`src/rtl/imm_ext_pipe.sv`:
```
// Pipelined immediate generator: zero/sign/shifted extension plus a PREFIX
// instruction that supplies upper bits, with a one-deep valid/ready output register.
module imm_ext_pipe #(
  parameter int DATA_W  = 32,
  parameter int IMM_A_W = 16,
  parameter int IMM_B_W = 24,
  parameter int PFX_W   = 16
) (
  input  logic               clk,
  input  logic               rst_n,
  input  logic               flush,
  input  logic               in_valid,
  output logic               in_ready,
  input  logic [2:0]         mode,
  input  logic [IMM_A_W-1:0] imm_a,
  input  logic [IMM_B_W-1:0] imm_b,
  output logic               out_valid,
  input  logic               out_ready,
  output logic [DATA_W-1:0]  imm_out,
  output logic               pfx_used,
  output logic               err
);

  localparam int AX = DATA_W - IMM_A_W;
  localparam int BX = DATA_W - IMM_B_W;

  localparam logic [2:0] M_ZA  = 3'd0;
  localparam logic [2:0] M_SA  = 3'd1;
  localparam logic [2:0] M_ZB  = 3'd2;
  localparam logic [2:0] M_SB  = 3'd3;
  localparam logic [2:0] M_UP  = 3'd4;
  localparam logic [2:0] M_BR  = 3'd5;
  localparam logic [2:0] M_PFX = 3'd6;
  localparam logic [2:0] M_RSV = 3'd7;

  typedef enum logic {S_IDLE, S_PFX} pfx_st_t;

  pfx_st_t            r_state, w_state_nxt;
  logic [PFX_W-1:0]   r_pfx;
  logic               r_out_valid;
  logic [DATA_W-1:0]  r_imm;
  logic               r_pfx_used;
  logic               r_err;

  logic               w_accept, w_is_pfx, w_use_pfx, w_viol;
  logic [DATA_W-1:0]  w_za, w_sa, w_zb, w_sb, w_up, w_br, w_ext, w_res;

  assign in_ready  = !flush && (!r_out_valid || out_ready);
  assign w_accept  = in_valid && in_ready;
  assign w_is_pfx  = (mode == M_PFX);
  assign w_use_pfx = (r_state == S_PFX) && (mode == M_ZA || mode == M_SA);
  // A pending prefix may only be consumed by mode 0/1; anything else discards it.
  assign w_viol    = (mode == M_RSV) || ((r_state == S_PFX) && !w_use_pfx);

  assign w_za = {{AX{1'b0}}, imm_a};
  assign w_sa = {{AX{imm_a[IMM_A_W-1]}}, imm_a};
  assign w_zb = {{BX{1'b0}}, imm_b};
  assign w_sb = {{BX{imm_b[IMM_B_W-1]}}, imm_b};
  assign w_up = {imm_a, {AX{1'b0}}};
  assign w_br = w_sb << 2;

  always_comb begin
    w_ext = w_za;
    case (mode)
      M_SA:    w_ext = w_sa;
      M_ZB:    w_ext = w_zb;
      M_SB:    w_ext = w_sb;
      M_UP:    w_ext = w_up;
      M_BR:    w_ext = w_br;
      default: w_ext = w_za;
    endcase
  end

  assign w_res = w_use_pfx ? {r_pfx, imm_a} : w_ext;

  always_comb begin
    w_state_nxt = r_state;
    if (flush)
      w_state_nxt = S_IDLE;
    else if (w_accept)
      w_state_nxt = w_is_pfx ? S_PFX : S_IDLE;
  end

  always_ff @(posedge clk or negedge rst_n) begin
    if (!rst_n) r_state <= S_IDLE;
    else        r_state <= w_state_nxt;
  end

  always_ff @(posedge clk or negedge rst_n) begin
    if (!rst_n)
      r_pfx <= '0;
    else if (flush)
      r_pfx <= '0;
    else if (w_accept && w_is_pfx)
      r_pfx <= imm_a[PFX_W-1:0];
  end

  // Output stage: flush wins, then a new non-prefix result, then consumer drain.
  always_ff @(posedge clk or negedge rst_n) begin
    if (!rst_n) begin
      r_out_valid <= 1'b0;
      r_imm       <= '0;
      r_pfx_used  <= 1'b0;
    end else if (flush) begin
      r_out_valid <= 1'b0;
      r_pfx_used  <= 1'b0;
    end else if (w_accept && !w_is_pfx) begin
      r_out_valid <= 1'b1;
      r_imm       <= w_res;
      r_pfx_used  <= w_use_pfx;
    end else if (out_ready) begin
      r_out_valid <= 1'b0;
    end
  end

  always_ff @(posedge clk or negedge rst_n) begin
    if (!rst_n) r_err <= 1'b0;
    else        r_err <= !flush && w_accept && w_viol;
  end

  assign out_valid = r_out_valid;
  assign imm_out   = r_imm;
  assign pfx_used  = r_pfx_used;
  assign err       = r_err;

endmodule

```
`config.mk`:
```
export PLATFORM = asap7
export DESIGN_NAME = imm_ext_pipe
export DESIGN_NICKNAME = d
export VERILOG_FILES = /design/src/rtl/imm_ext_pipe.sv
export SDC_FILE = /design/constraint.sdc
export NUM_CORES = 1
export LEC_CHECK = 0
export BUFFER_PORTS_ARGS = -buffer_cell BUFx2_ASAP7_75t_R
export CELL_PAD_IN_SITES_DETAIL_PLACEMENT = 1
export CELL_PAD_IN_SITES_GLOBAL_PLACEMENT = 2
export CORE_ASPECT_RATIO = 0.6
export CORE_UTILIZATION = 39
export CORNER = BC
export DETAILED_ROUTE_END_ITERATION = 10
export PLACE_DENSITY = 0.85
export SLEW_MARGIN = 5
export SYNTH_ARGS = -nofsm -noshare
export SYNTH_HDL_FRONTEND = slang
export SYNTH_SLANG_ARGS = --single-unit
export TNS_END_PERCENT = 50
```
`constraint.sdc`:
```
# times in ps, capacitances in fF
create_clock -name clk -period 330 [get_ports clk]
set_clock_uncertainty 15 [all_clocks]
set_input_delay 16.5 -clock clk [delete_from_list [all_inputs] [get_ports clk]]
set_output_delay 16.5 -clock clk [all_outputs]
set_load 3 [all_outputs]
```
==> impl_results.md, run 1 <==
* Status: finished, violations left
* Failing checks: hold timing
* Clock period minus worst slack at 232 ps
* Via-per-instance ratio at 6.97
* Drt pass-1 iters at 4
* Final HPWL from detailed placement at 1010 um
* Post-Synthesis Cell Area at 55.0 um2
* Total of endpoints with negative setup slack in the final report at 0
* Slew HR at 40.2%
* Number of cells after detailed placement at 598
* Remaining DRCs at 0
* Maximum vdd ir drop at 2.25 mV
* Layout overhead on the synthesized area at 23.3%
* TritonCTS clock tree: built
* RSZ-0062 raised after global routing: false
* Number of warning messages in the yosys log at 1
* Power per cell area at 9310 mW/mm2
* Core Rows at 33
* Maximum clock path buffer count at 2
* Last weighted congestion value of the routability-driven placer at 0.558
* Antenna fix cells at 0
* Post-synthesis register bit count at 52
* FF-to-FF Start: out_valid
* Class of the most critical hold timing path: in -> async
* Number of gates resized after cts at 0
* Setup crit end kind: register
* Cell count of the worst reg-to-reg path at 6
* Count of final max-slew check failures at 0
* Netlist cell types at 30
* Initial standard-cell utilization of the core at 40.4%
* Critical Path RT at 348 ps
* Number of standard cells in the final layout excluding fillers at 678
* Crit start category: register
* Slew at the pin closest to its max-slew limit at 191 ps
* Biggest fanout along the worst timing path at 34
* Skew-Pair Late Insertion Delay at 46 ps
* Leading cell type in the layout, fill and taps excluded: BUFx2
* Final Routed Wirelength at 1490 um
* Final cycle utilization of the critical path at 70.3%
* Crit Path Category: reg -> reg
* Floorplan core area at 136 um2
* Post-CTS clock slew at the launch and capture registers of the worst setup and hold paths at 25 ps
* H-tree depth reported by CTS at 2
* Synthesized area per cell at 0.127 um2
* Cell count after synthesis at 432
* Worst setup slack for register-to-register paths at 98 ps
* Max Clk Rate at 4310 MHz
* X dimension of the die at 17.3 um
* Final Hold Viols at 4
* Worst hold slack at -3.77 ps
* Leak Pwr at 34.0 nW
* Total CTS buffers at 5
* Number of nets still failing antenna checks after routing at 0
* Post-route setup TNS at 0 ps
* Master cell of the clock root buffer: BUFx4
* Most frequent cells in the layout: BUFx2 (155), INVx1 (54), DFFASRHQNx1 (52), TIEHIx1 (52), AO21x1 (39)
* Number of port buffers at 83
* Endpoint of the worst register-to-register path: imm_out[8]
* Die extent in y at 11.2 um
* Total number of nets in the final design at 659
* Average detailed-routed wire length per instance at 2.20 um
* Total number of vias at 4723
* Boundary pin count at 84
* Ratio of cells with drive above 1 in the final layout at 41.7%
* Global-route usage over all layers at 9.55%
* Vias in the first global route at 4672
* Sequential-to-total area share from yosys stat at 35.9%
* Register cell area after layout at 19.7 um2
* Fill count at 1034
* Max-cap viol count at 0
* Wire length of the first global-routing pass at 2380 um
* Clock sink count at 52
* Violation count after the first detailed-routing iteration at 142
* GRT overflow at 0
* Maximum number of pins on one net before global-route repair at 66
* Die Area at 194 um2
* Data arrival, critical path at 250 ps
* Multi-input gate area at 28.7 um2
-- sequential cells by signal (all words and copies together), names as in the netlist --
signal,cells
err,1
imm_out,32
out_valid,1
pfx_used,1
r_pfx,16
r_state,1
-- final cells by class --
type,instances,share of cell area (%)
tie cells,52,3.36
clock buffers,6,1.10
repair buffers,159,17.2
clock inverters,2,0.237
multi-input cells,284,42.4
inverters,57,3.79
well taps,66,2.84
flip-flops and latches,52,29.1
-- cells by family after synthesis --
logic type             count (synthesis)  share of synthesized area (%)
AND/OR/NAND/NOR                      157                           26.2
AO/OA/AOI/OAI                        127                           26.1
buffers and inverters                 95                           11.8
flip-flops                            52                           35.9
other                                  1                         0.0796
-- worst max-delay path, cell delays in order, from the launching register on --
cell and delay [ps]:
DFFASRHQNx1 50, NOR2x1 18, OR3x1 29, BUFx3 39
OR4x1 36, BUFx2 15, OAI21x1 5
-- metrics by stage --
step	area, um2	setup WS, ps	power [mW]	utilization [%]
3_3_place_gp	61.6	80.3	0.468	45.2
6_report	67.8	98.0	0.631	49.8
5_1_grt	67.8	92.2	0.653	49.8
2_1_floorplan	57.2	145	0.406	-
3_5_place_dp	61.6	76.9	0.470	45.2
4_1_cts	67.8	104	0.633	49.8
-- power breakdown --
group	leakage (nW)	switching, mW	internal (mW)	total [mW]
logic	27.6	0.132	0.115	0.247
registers	5.67	0.0254	0.211	0.236
clock network	0.723	0.0868	0.0609	0.148
total	34.0	0.245	0.386	0.631
-- synthesized netlist by cell type --
cell type / count / area (um2)
AOI211x1: 1 / 0.175
OA22x2: 5 / 0.729
NOR2x1: 23 / 2.01
NOR2x2: 1 / 0.146
BUFx2: 15 / 1.09
AND3x4: 1 / 0.204
INVx4: 1 / 0.0875
AND2x2: 23 / 2.01
OAI21x1: 18 / 2.10
NOR3x2: 1 / 0.292
INVx1: 54 / 2.36
OR2x2: 5 / 0.437
AO21x1: 39 / 3.41
OA31x2: 1 / 0.219
BUFx6f: 5 / 0.729
AO22x2: 1 / 0.146
TIEHIx1: 1 / 0.0437
OA211x2: 36 / 4.20
NAND2x1: 36 / 3.15
BUFx3: 10 / 0.875
OA21x2: 10 / 1.02
BUFx4f: 6 / 0.700
BUFx12f: 2 / 0.525
OR3x1: 27 / 2.36
DFFASRHQNx1: 52 / 19.7
OAI22x1: 16 / 2.33
AND3x1: 24 / 2.10
NAND2x2: 1 / 0.146
INVx2: 2 / 0.117
OR4x1: 15 / 1.53
-- what timing repair did --
| item | 4_1_cts | 5_1_grt |
|---|---|---|
| setup buffers | 0 | 0 |
| hold buffers | 72 | 0 |
| endpoints found under the hold margin | 86 | 0 |
-- layer usage --
metal  global-route usage [%]  vias to the layer above  wire length, um
M1                          -                     1774                -
M2                       23.2                     2624              609
M3                       18.8                      277              709
M4                       2.39                       48              127
M5                       2.14                        0               46
M6                          0                        0                0
M7                          0                        -                0
-- worst max path at each step --
stage	start	endpoint	slack (ps)	cells after the start
3_5_place_dp	mode[2]	pfx_used	77	4
4_1_cts	out_valid	imm_out[8]	104	6
3_3_place_gp	mode[2]	pfx_used	80	4
5_1_grt	out_valid	imm_out[10]	92	6
2_1_floorplan	out_valid	imm_out[14]	145	6
6_report	out_valid	imm_out[8]	98	6
Note: power is estimated with default switching activity, not from simulation.
==> inputs of run 2 (changes only) <==
--- a/config.mk
+++ b/config.mk
@@ -9,10 +9,10 @@
 export CELL_PAD_IN_SITES_DETAIL_PLACEMENT = 1
 export CELL_PAD_IN_SITES_GLOBAL_PLACEMENT = 2
 export CORE_ASPECT_RATIO = 0.6
-export CORE_UTILIZATION = 39
+export CORE_UTILIZATION = 36
 export CORNER = BC
 export DETAILED_ROUTE_END_ITERATION = 10
-export PLACE_DENSITY = 0.85
+export PLACE_DENSITY = 0.79
 export SLEW_MARGIN = 5
 export SYNTH_ARGS = -nofsm -noshare
 export SYNTH_HDL_FRONTEND = slang
==> constraint.sdc (replaced) <==
# times in ps, capacitances in fF
create_clock -name clk -period 220 [get_ports clk]
set_clock_uncertainty 15 [all_clocks]
set_input_delay 11 -clock clk [delete_from_list [all_inputs] [get_ports clk]]
set_output_delay 11 -clock clk [all_outputs]
set_load 3 [all_outputs]
==> run 2 against run 1 <==
  * The flow still finishes with violations (hold timing)
  * Final cell count increased by 7.7%
  * Flip-flop and latch count unchanged
  * Fmax increased by 10%
  * Highest routed layer unchanged
  * Non-clock buffer count increased by 48
  * Critical endpoint is now imm_out[7]
  * Die area increased by 7.1%
  * Global-route usage decreased by 0.60 points
  * Count of clock-buffer cells in the layout unchanged
  * Register-to-register slack got worse by 88 ps
  * Combinational power increased by 56%
  * Largest cell class unchanged
  * Critical path depth unchanged
==> impl_results.md, run 2 (synthesized netlist as in run 1, its figures left out) <==
* Status: finished, violations left
* Failing checks: hold timing
* Post-CTS clock slew at the launch and capture registers of the worst setup and hold paths at 23 ps
* Critical Path RT at 238 ps
* Final Routed Wirelength at 1520 um
* Final HPWL from detailed placement at 1020 um
* GRT overflow at 0
* Multi-input gate area at 28.7 um2
* Maximum clock path buffer count at 2
* Portion of total power attributed to sequential cells at 37.9%
* Internal power at 0.567 mW
* Worst path setup slack after routing at 9.59 ps
* Clock period minus worst slack at 210 ps
* Average detailed-routed wire length per instance at 2.08 um
* Max-cap viol count at 0
* Crit start category: register
* Power per cell area at 13000 mW/mm2
* Maximum number of pins on one net before global-route repair at 64
* Part of the total power dissipated in the clock network at 20.9%
* Number of cells after detailed placement at 609
* RSZ-0062 raised after global routing: false
* Share of total power consumed by net switching at 39.3%
* Initial standard-cell utilization of the core at 36.6%
* Crit Path Category: reg -> reg
* Worst hold slack at -1.02 ps
* Vias in the first global route at 4762
* X dimension of the die at 18.0 um
* Skew-Pair Late Insertion Delay at 45 ps
* Number of setup buffers added after CTS at 0
* Finished layout cell area at 72.0 um2
* Boundary pin count at 84
* Wire length of the first global-routing pass at 2410 um
* Total number of nets in the final design at 707
* Final Hold Viols at 3
* Die extent in y at 11.6 um
* Violation count after the first detailed-routing iteration at 100
* Final cycle utilization of the critical path at 95.6%
* Die Area at 208 um2
* Number of standard cells in the final layout excluding fillers at 730
* Most frequent cells in the layout: BUFx2 (197), INVx1 (54), DFFASRHQNx1 (52), TIEHIx1 (52), AO21x1 (39)
* Data arrival, critical path at 229 ps
* Number of port buffers at 83
* Last weighted congestion value of the routability-driven placer at 0.554
* Flip-flop count of the largest register after layout at 32
* Worst setup slack for register-to-register paths at 10 ps
* Combinational Power Share at 41.2%
* Maximum vdd ir drop at 3.13 mV
* Ratio of cells with drive above 1 in the final layout at 46.1%
* Drt pass-1 iters at 4
* Setup crit end kind: register
* Total of endpoints with negative setup slack in the final report at 0
* Clock sink count at 52
* Fill count at 1109
* Via-per-instance ratio at 6.70
* Post-route setup TNS at 0 ps
* Core Rows at 35
* Remaining DRCs at 0
* Antenna fix cells at 0
* FF-to-FF Start: out_valid
* Area after DPL at 62.9 um2
* Net switching power at 0.367 mW
* Slew HR at 72.2%
* Critical Path Start: out_valid
* Total number of vias at 4893
* TritonCTS clock tree: built
* Max Clk Rate at 4750 MHz
* Count of final max-slew check failures at 0
* Slew at the pin closest to its max-slew limit at 89.1 ps
* Class of the most critical hold timing path: in -> async
* Register cell area after layout at 19.7 um2
* Leading cell type in the layout, fill and taps excluded: BUFx2
* Total CTS buffers at 5
* Floorplan core area at 150 um2
* Leak Pwr at 37.6 nW
* Layout overhead on the synthesized area at 31.0%
* Setup slack after placement at 17.6 ps
* Biggest fanout along the worst timing path at 33
* Master cell of the clock root buffer: BUFx4
* Number of nets still failing antenna checks after routing at 0
* H-tree depth reported by CTS at 2
* Global-route usage over all layers at 8.95%
-- run 2: cell types whose count changed in the layout (fill, tap and decap cells not counted) --
cell	delta
INVx3	-1
OR3x1	-1
BUFx6f	+3
BUFx3	+2
OR3x2	+1
BUFx24	+1
INVx5	+1
BUFx2	+42
BUFx12	-1
BUFx10	+1
-- run 2: final cells by class --
cell class | instances | share of cell area [%]
tie cells | 52 | 3.16
inverters | 57 | 3.56
flip-flops and latches | 52 | 27.4
clock buffers | 6 | 0.810
multi-input cells | 284 | 39.9
well taps | 70 | 2.84
repair buffers | 207 | 22.1
clock inverters | 2 | 0.263
-- run 2: worst paths after layout --
check | endpoint | cells after the start
worst min-delay path | r_pfx[4] | 5
worst max-delay path | imm_out[7] | 6
max in group asynchronous | err | 5
min in group clk | imm_out[10] | 6
worst max register to register | imm_out[7] | 6
worst min register to register | imm_out[13] | 1
-- run 2: critical path, stage by stage, from the launching register on --
cell,delay [ps]
DFFASRHQNx1,50
NOR2x1,18
OR3x2,33
BUFx10,25
OR4x1,29
BUFx2,15
OAI21x1,5
-- run 2: layer usage --
| layer | part of all wire, % | GRT usage, % | routed length, um |
|---|---|---|---|
| M2 | 42 | 21.7 | 634 |
| M3 | 47 | 17.6 | 717 |
| M4 | 8.3 | 2.37 | 126 |
| M5 | 2.7 | 2.00 | 41 |
| M6 | 0 | 0 | 0 |
| M7 | 0 | 0 | 0 |
-- run 2: power groups by stage --
stage / clock, mW / sequential (mW) / combinational (mW)
6_report: 0.196 / 0.354 / 0.385
5_1_grt: 0.207 / 0.357 / 0.405
4_1_cts: 0.200 / 0.354 / 0.386
3_5_place_dp: 0 / 0.362 / 0.348
3_3_place_gp: 0 / 0.362 / 0.345
2_1_floorplan: 0 / 0.357 / 0.252
-- run 2: stage by stage --
stage	util [%]	total power [mW]
finish	48.0	0.935
CTS	47.9	0.940
detailed placement	41.9	0.711
global placement	41.9	0.708
global route	48.0	0.969
floorplan	-	0.609
-- run 2: what timing repair did --
item	4_1_cts	5_1_grt
hold buffers	113	0
resized for setup	0	2
endpoints found under the hold margin	77	0
endpoints found under the setup margin	0	2
==> inputs of run 3 (changes only) <==
==> constraint.sdc (replaced) <==
# times in ps, capacitances in fF
create_clock -name clk -period 240 [get_ports clk]
set_clock_uncertainty 15 [all_clocks]
set_input_delay 12 -clock clk [delete_from_list [all_inputs] [get_ports clk]]
set_output_delay 12 -clock clk [all_outputs]
set_load 3 [all_outputs]
==> run 3 against run 2 <==
  * The run now ends clean
  * Total power decreased by 7.2%
  * Global-route usage about the same
  * First-iteration DRC count decreased by 17%
  * Die area unchanged
  * Setup slack improved by 16 ps
  * Count of clock-buffer cells in the layout unchanged
  * Critical path type unchanged
  * Largest cell class unchanged
==> impl_results.md, run 3 (synthesized netlist as in run 1, its figures left out) <==
* Initial standard-cell utilization of the core at 36.6%
* Multi-input gate area at 28.7 um2
* M4 wire len at 124 um
* Biggest fanout along the worst timing path at 33
* Clock period minus worst slack at 214 ps
* X dimension of the die at 18.0 um
* Number of standard cells in the final layout excluding fillers at 703
* M2 layer wirelength in the final routing at 651 um
* Drt pass-1 iters at 4
* Slew HR at 61.9%
* Flip-flop count of the largest register after layout at 32
* Post-route setup TNS at 0 ps
* Floorplan core area at 150 um2
* Max-cap viol count at 0
* Hold Path Cell Cnt at 5
* Crit start category: register
* Class of the most critical hold timing path: in -> reg
* Remaining DRCs at 0
* Core Rows at 35
* Total CTS buffers at 5
* Global-route usage over all layers at 8.94%
* Violation count after the first detailed-routing iteration at 83
* Critical Path RT at 259 ps
* Register cell area after layout at 19.7 um2
* Ratio of cells with drive above 1 in the final layout at 43.6%
* Most frequent cells in the layout: BUFx2 (169), INVx1 (54), DFFASRHQNx1 (52), TIEHIx1 (52), AO21x1 (39)
* Hold_sp: imm_a[15]
* Leak Pwr at 35.6 nW
* Total of endpoints with negative setup slack in the final report at 0
* Topmost layer with routed signal wires: M6
* Die extent in y at 11.6 um
* Count of final max-slew check failures at 0
* Clock sink count at 52
* Maximum vdd ir drop at 2.75 mV
* Leading cell type in the layout, fill and taps excluded: BUFx2
* Total number of vias at 4865
* Antenna fix cells at 0
* Data arrival, critical path at 233 ps
* Final Routed Wirelength at 1540 um
* Length of routed M3 wiring at 722 um
* Number of cells after detailed placement at 609
* Total power at 0.867 mW
* Slew at the pin closest to its max-slew limit at 122 ps
* Number of nets still failing antenna checks after routing at 0
* Status: completed
* Final Hold Viols at 0
* Total number of nets in the final design at 680
* Final cycle utilization of the critical path at 89.2%
* Skew-Pair Late Insertion Delay at 46 ps
* GRT overflow at 0
* Post-CTS clock slew at the launch and capture registers of the worst setup and hold paths at 24 ps
* Via-per-instance ratio at 6.92
* Layout overhead on the synthesized area at 26.9%
* Final HPWL from detailed placement at 1070 um
* Crit Path Category: reg -> reg
* Wire length of the first global-routing pass at 2400 um
* TritonCTS clock tree: built
* Maximum number of pins on one net before global-route repair at 39
* Cell count of the worst reg-to-reg path at 6
* Fin util at 46.5%
* Max Clk Rate at 4670 MHz
* Last weighted congestion value of the routability-driven placer at 0.568
* Master cell of the clock root buffer: BUFx4
* Fill count at 1066
* Setup crit end kind: register
* RSZ-0062 raised after global routing: false
* Die Area at 208 um2
* H-tree depth reported by CTS at 2
* FF-to-FF Start: out_valid
* Critical Path Start: out_valid
* Number of port buffers at 83
* Maximum clock path buffer count at 2
* Average detailed-routed wire length per instance at 2.19 um
* Power per cell area at 12400 mW/mm2
* Vias in the first global route at 4705
* Boundary pin count at 84
==> run 3: layer usage <==
layer / track usage, % / up-vias
M7: 0 / -
M5: 1.76 / 2
M2: 22.2 / 2735
M4: 2.27 / 45
M6: 0 / 0
M1: - / 1816
M3: 17.4 / 267
==> run 3: path summary, 6_finish.rpt <==
| path | endpoint | slack (ps) |
|---|---|---|
| max in group asynchronous | r_pfx[6] | 167 |
| worst min-delay path | r_pfx[15] | 0.05 |
| worst max-delay path | imm_out[8] | 26 |
| worst max register to register | imm_out[8] | 26 |
| min in group asynchronous | imm_out[8] | 4 |
| worst min register to register | imm_out[11] | 24 |
==> run 3: cell type report <==
cell class                 count  share of cell area [%]
clock buffer                   6                   0.982
clock inverter                 2                   0.251
inverter                      57                    3.68
multi-input combinational    284                    41.2
sequential                    52                    28.3
tap                           70                    2.93
tie                           52                    3.26
timing repair buffer         180                    19.5
==> run 3: metrics by stage <==
stage	setup slack [ps]	hold WS (ps)	cell area (um2)
2_1_floorplan	54.5	-19.9	57.2
3_3_place_gp	36.6	19.6	62.6
3_5_place_dp	32.9	20.6	62.6
4_1_cts	28.4	0.163	69.8
5_1_grt	21.9	0.920	69.8
6_report	26.0	0.0489	69.8
==> run 3: where the power goes <==
| part | internal [mW] | total [mW] | leakage (nW) | switching, mW |
|---|---|---|---|---|
| Clock | 0.0753 | 0.197 | 0.663 | 0.122 |
| Combinational | 0.161 | 0.346 | 29.3 | 0.185 |
| Sequential | 0.289 | 0.324 | 5.67 | 0.0349 |
==> run 3: timing repair <==
action | 4_1_cts | 5_1_grt
hold buffers | 86 | 0
setup buffers | 0 | 0
resized for setup | 0 | 0
endpoints found under the hold margin | 84 | 0
==> run 3: critical path, stage by stage, from the launching register on <==
cell and delay (ps):
DFFASRHQNx1 50, NOR2x1 17, OR3x1 33, BUFx6f 29
OR4x1 31, BUFx2 15, OAI21x1 5
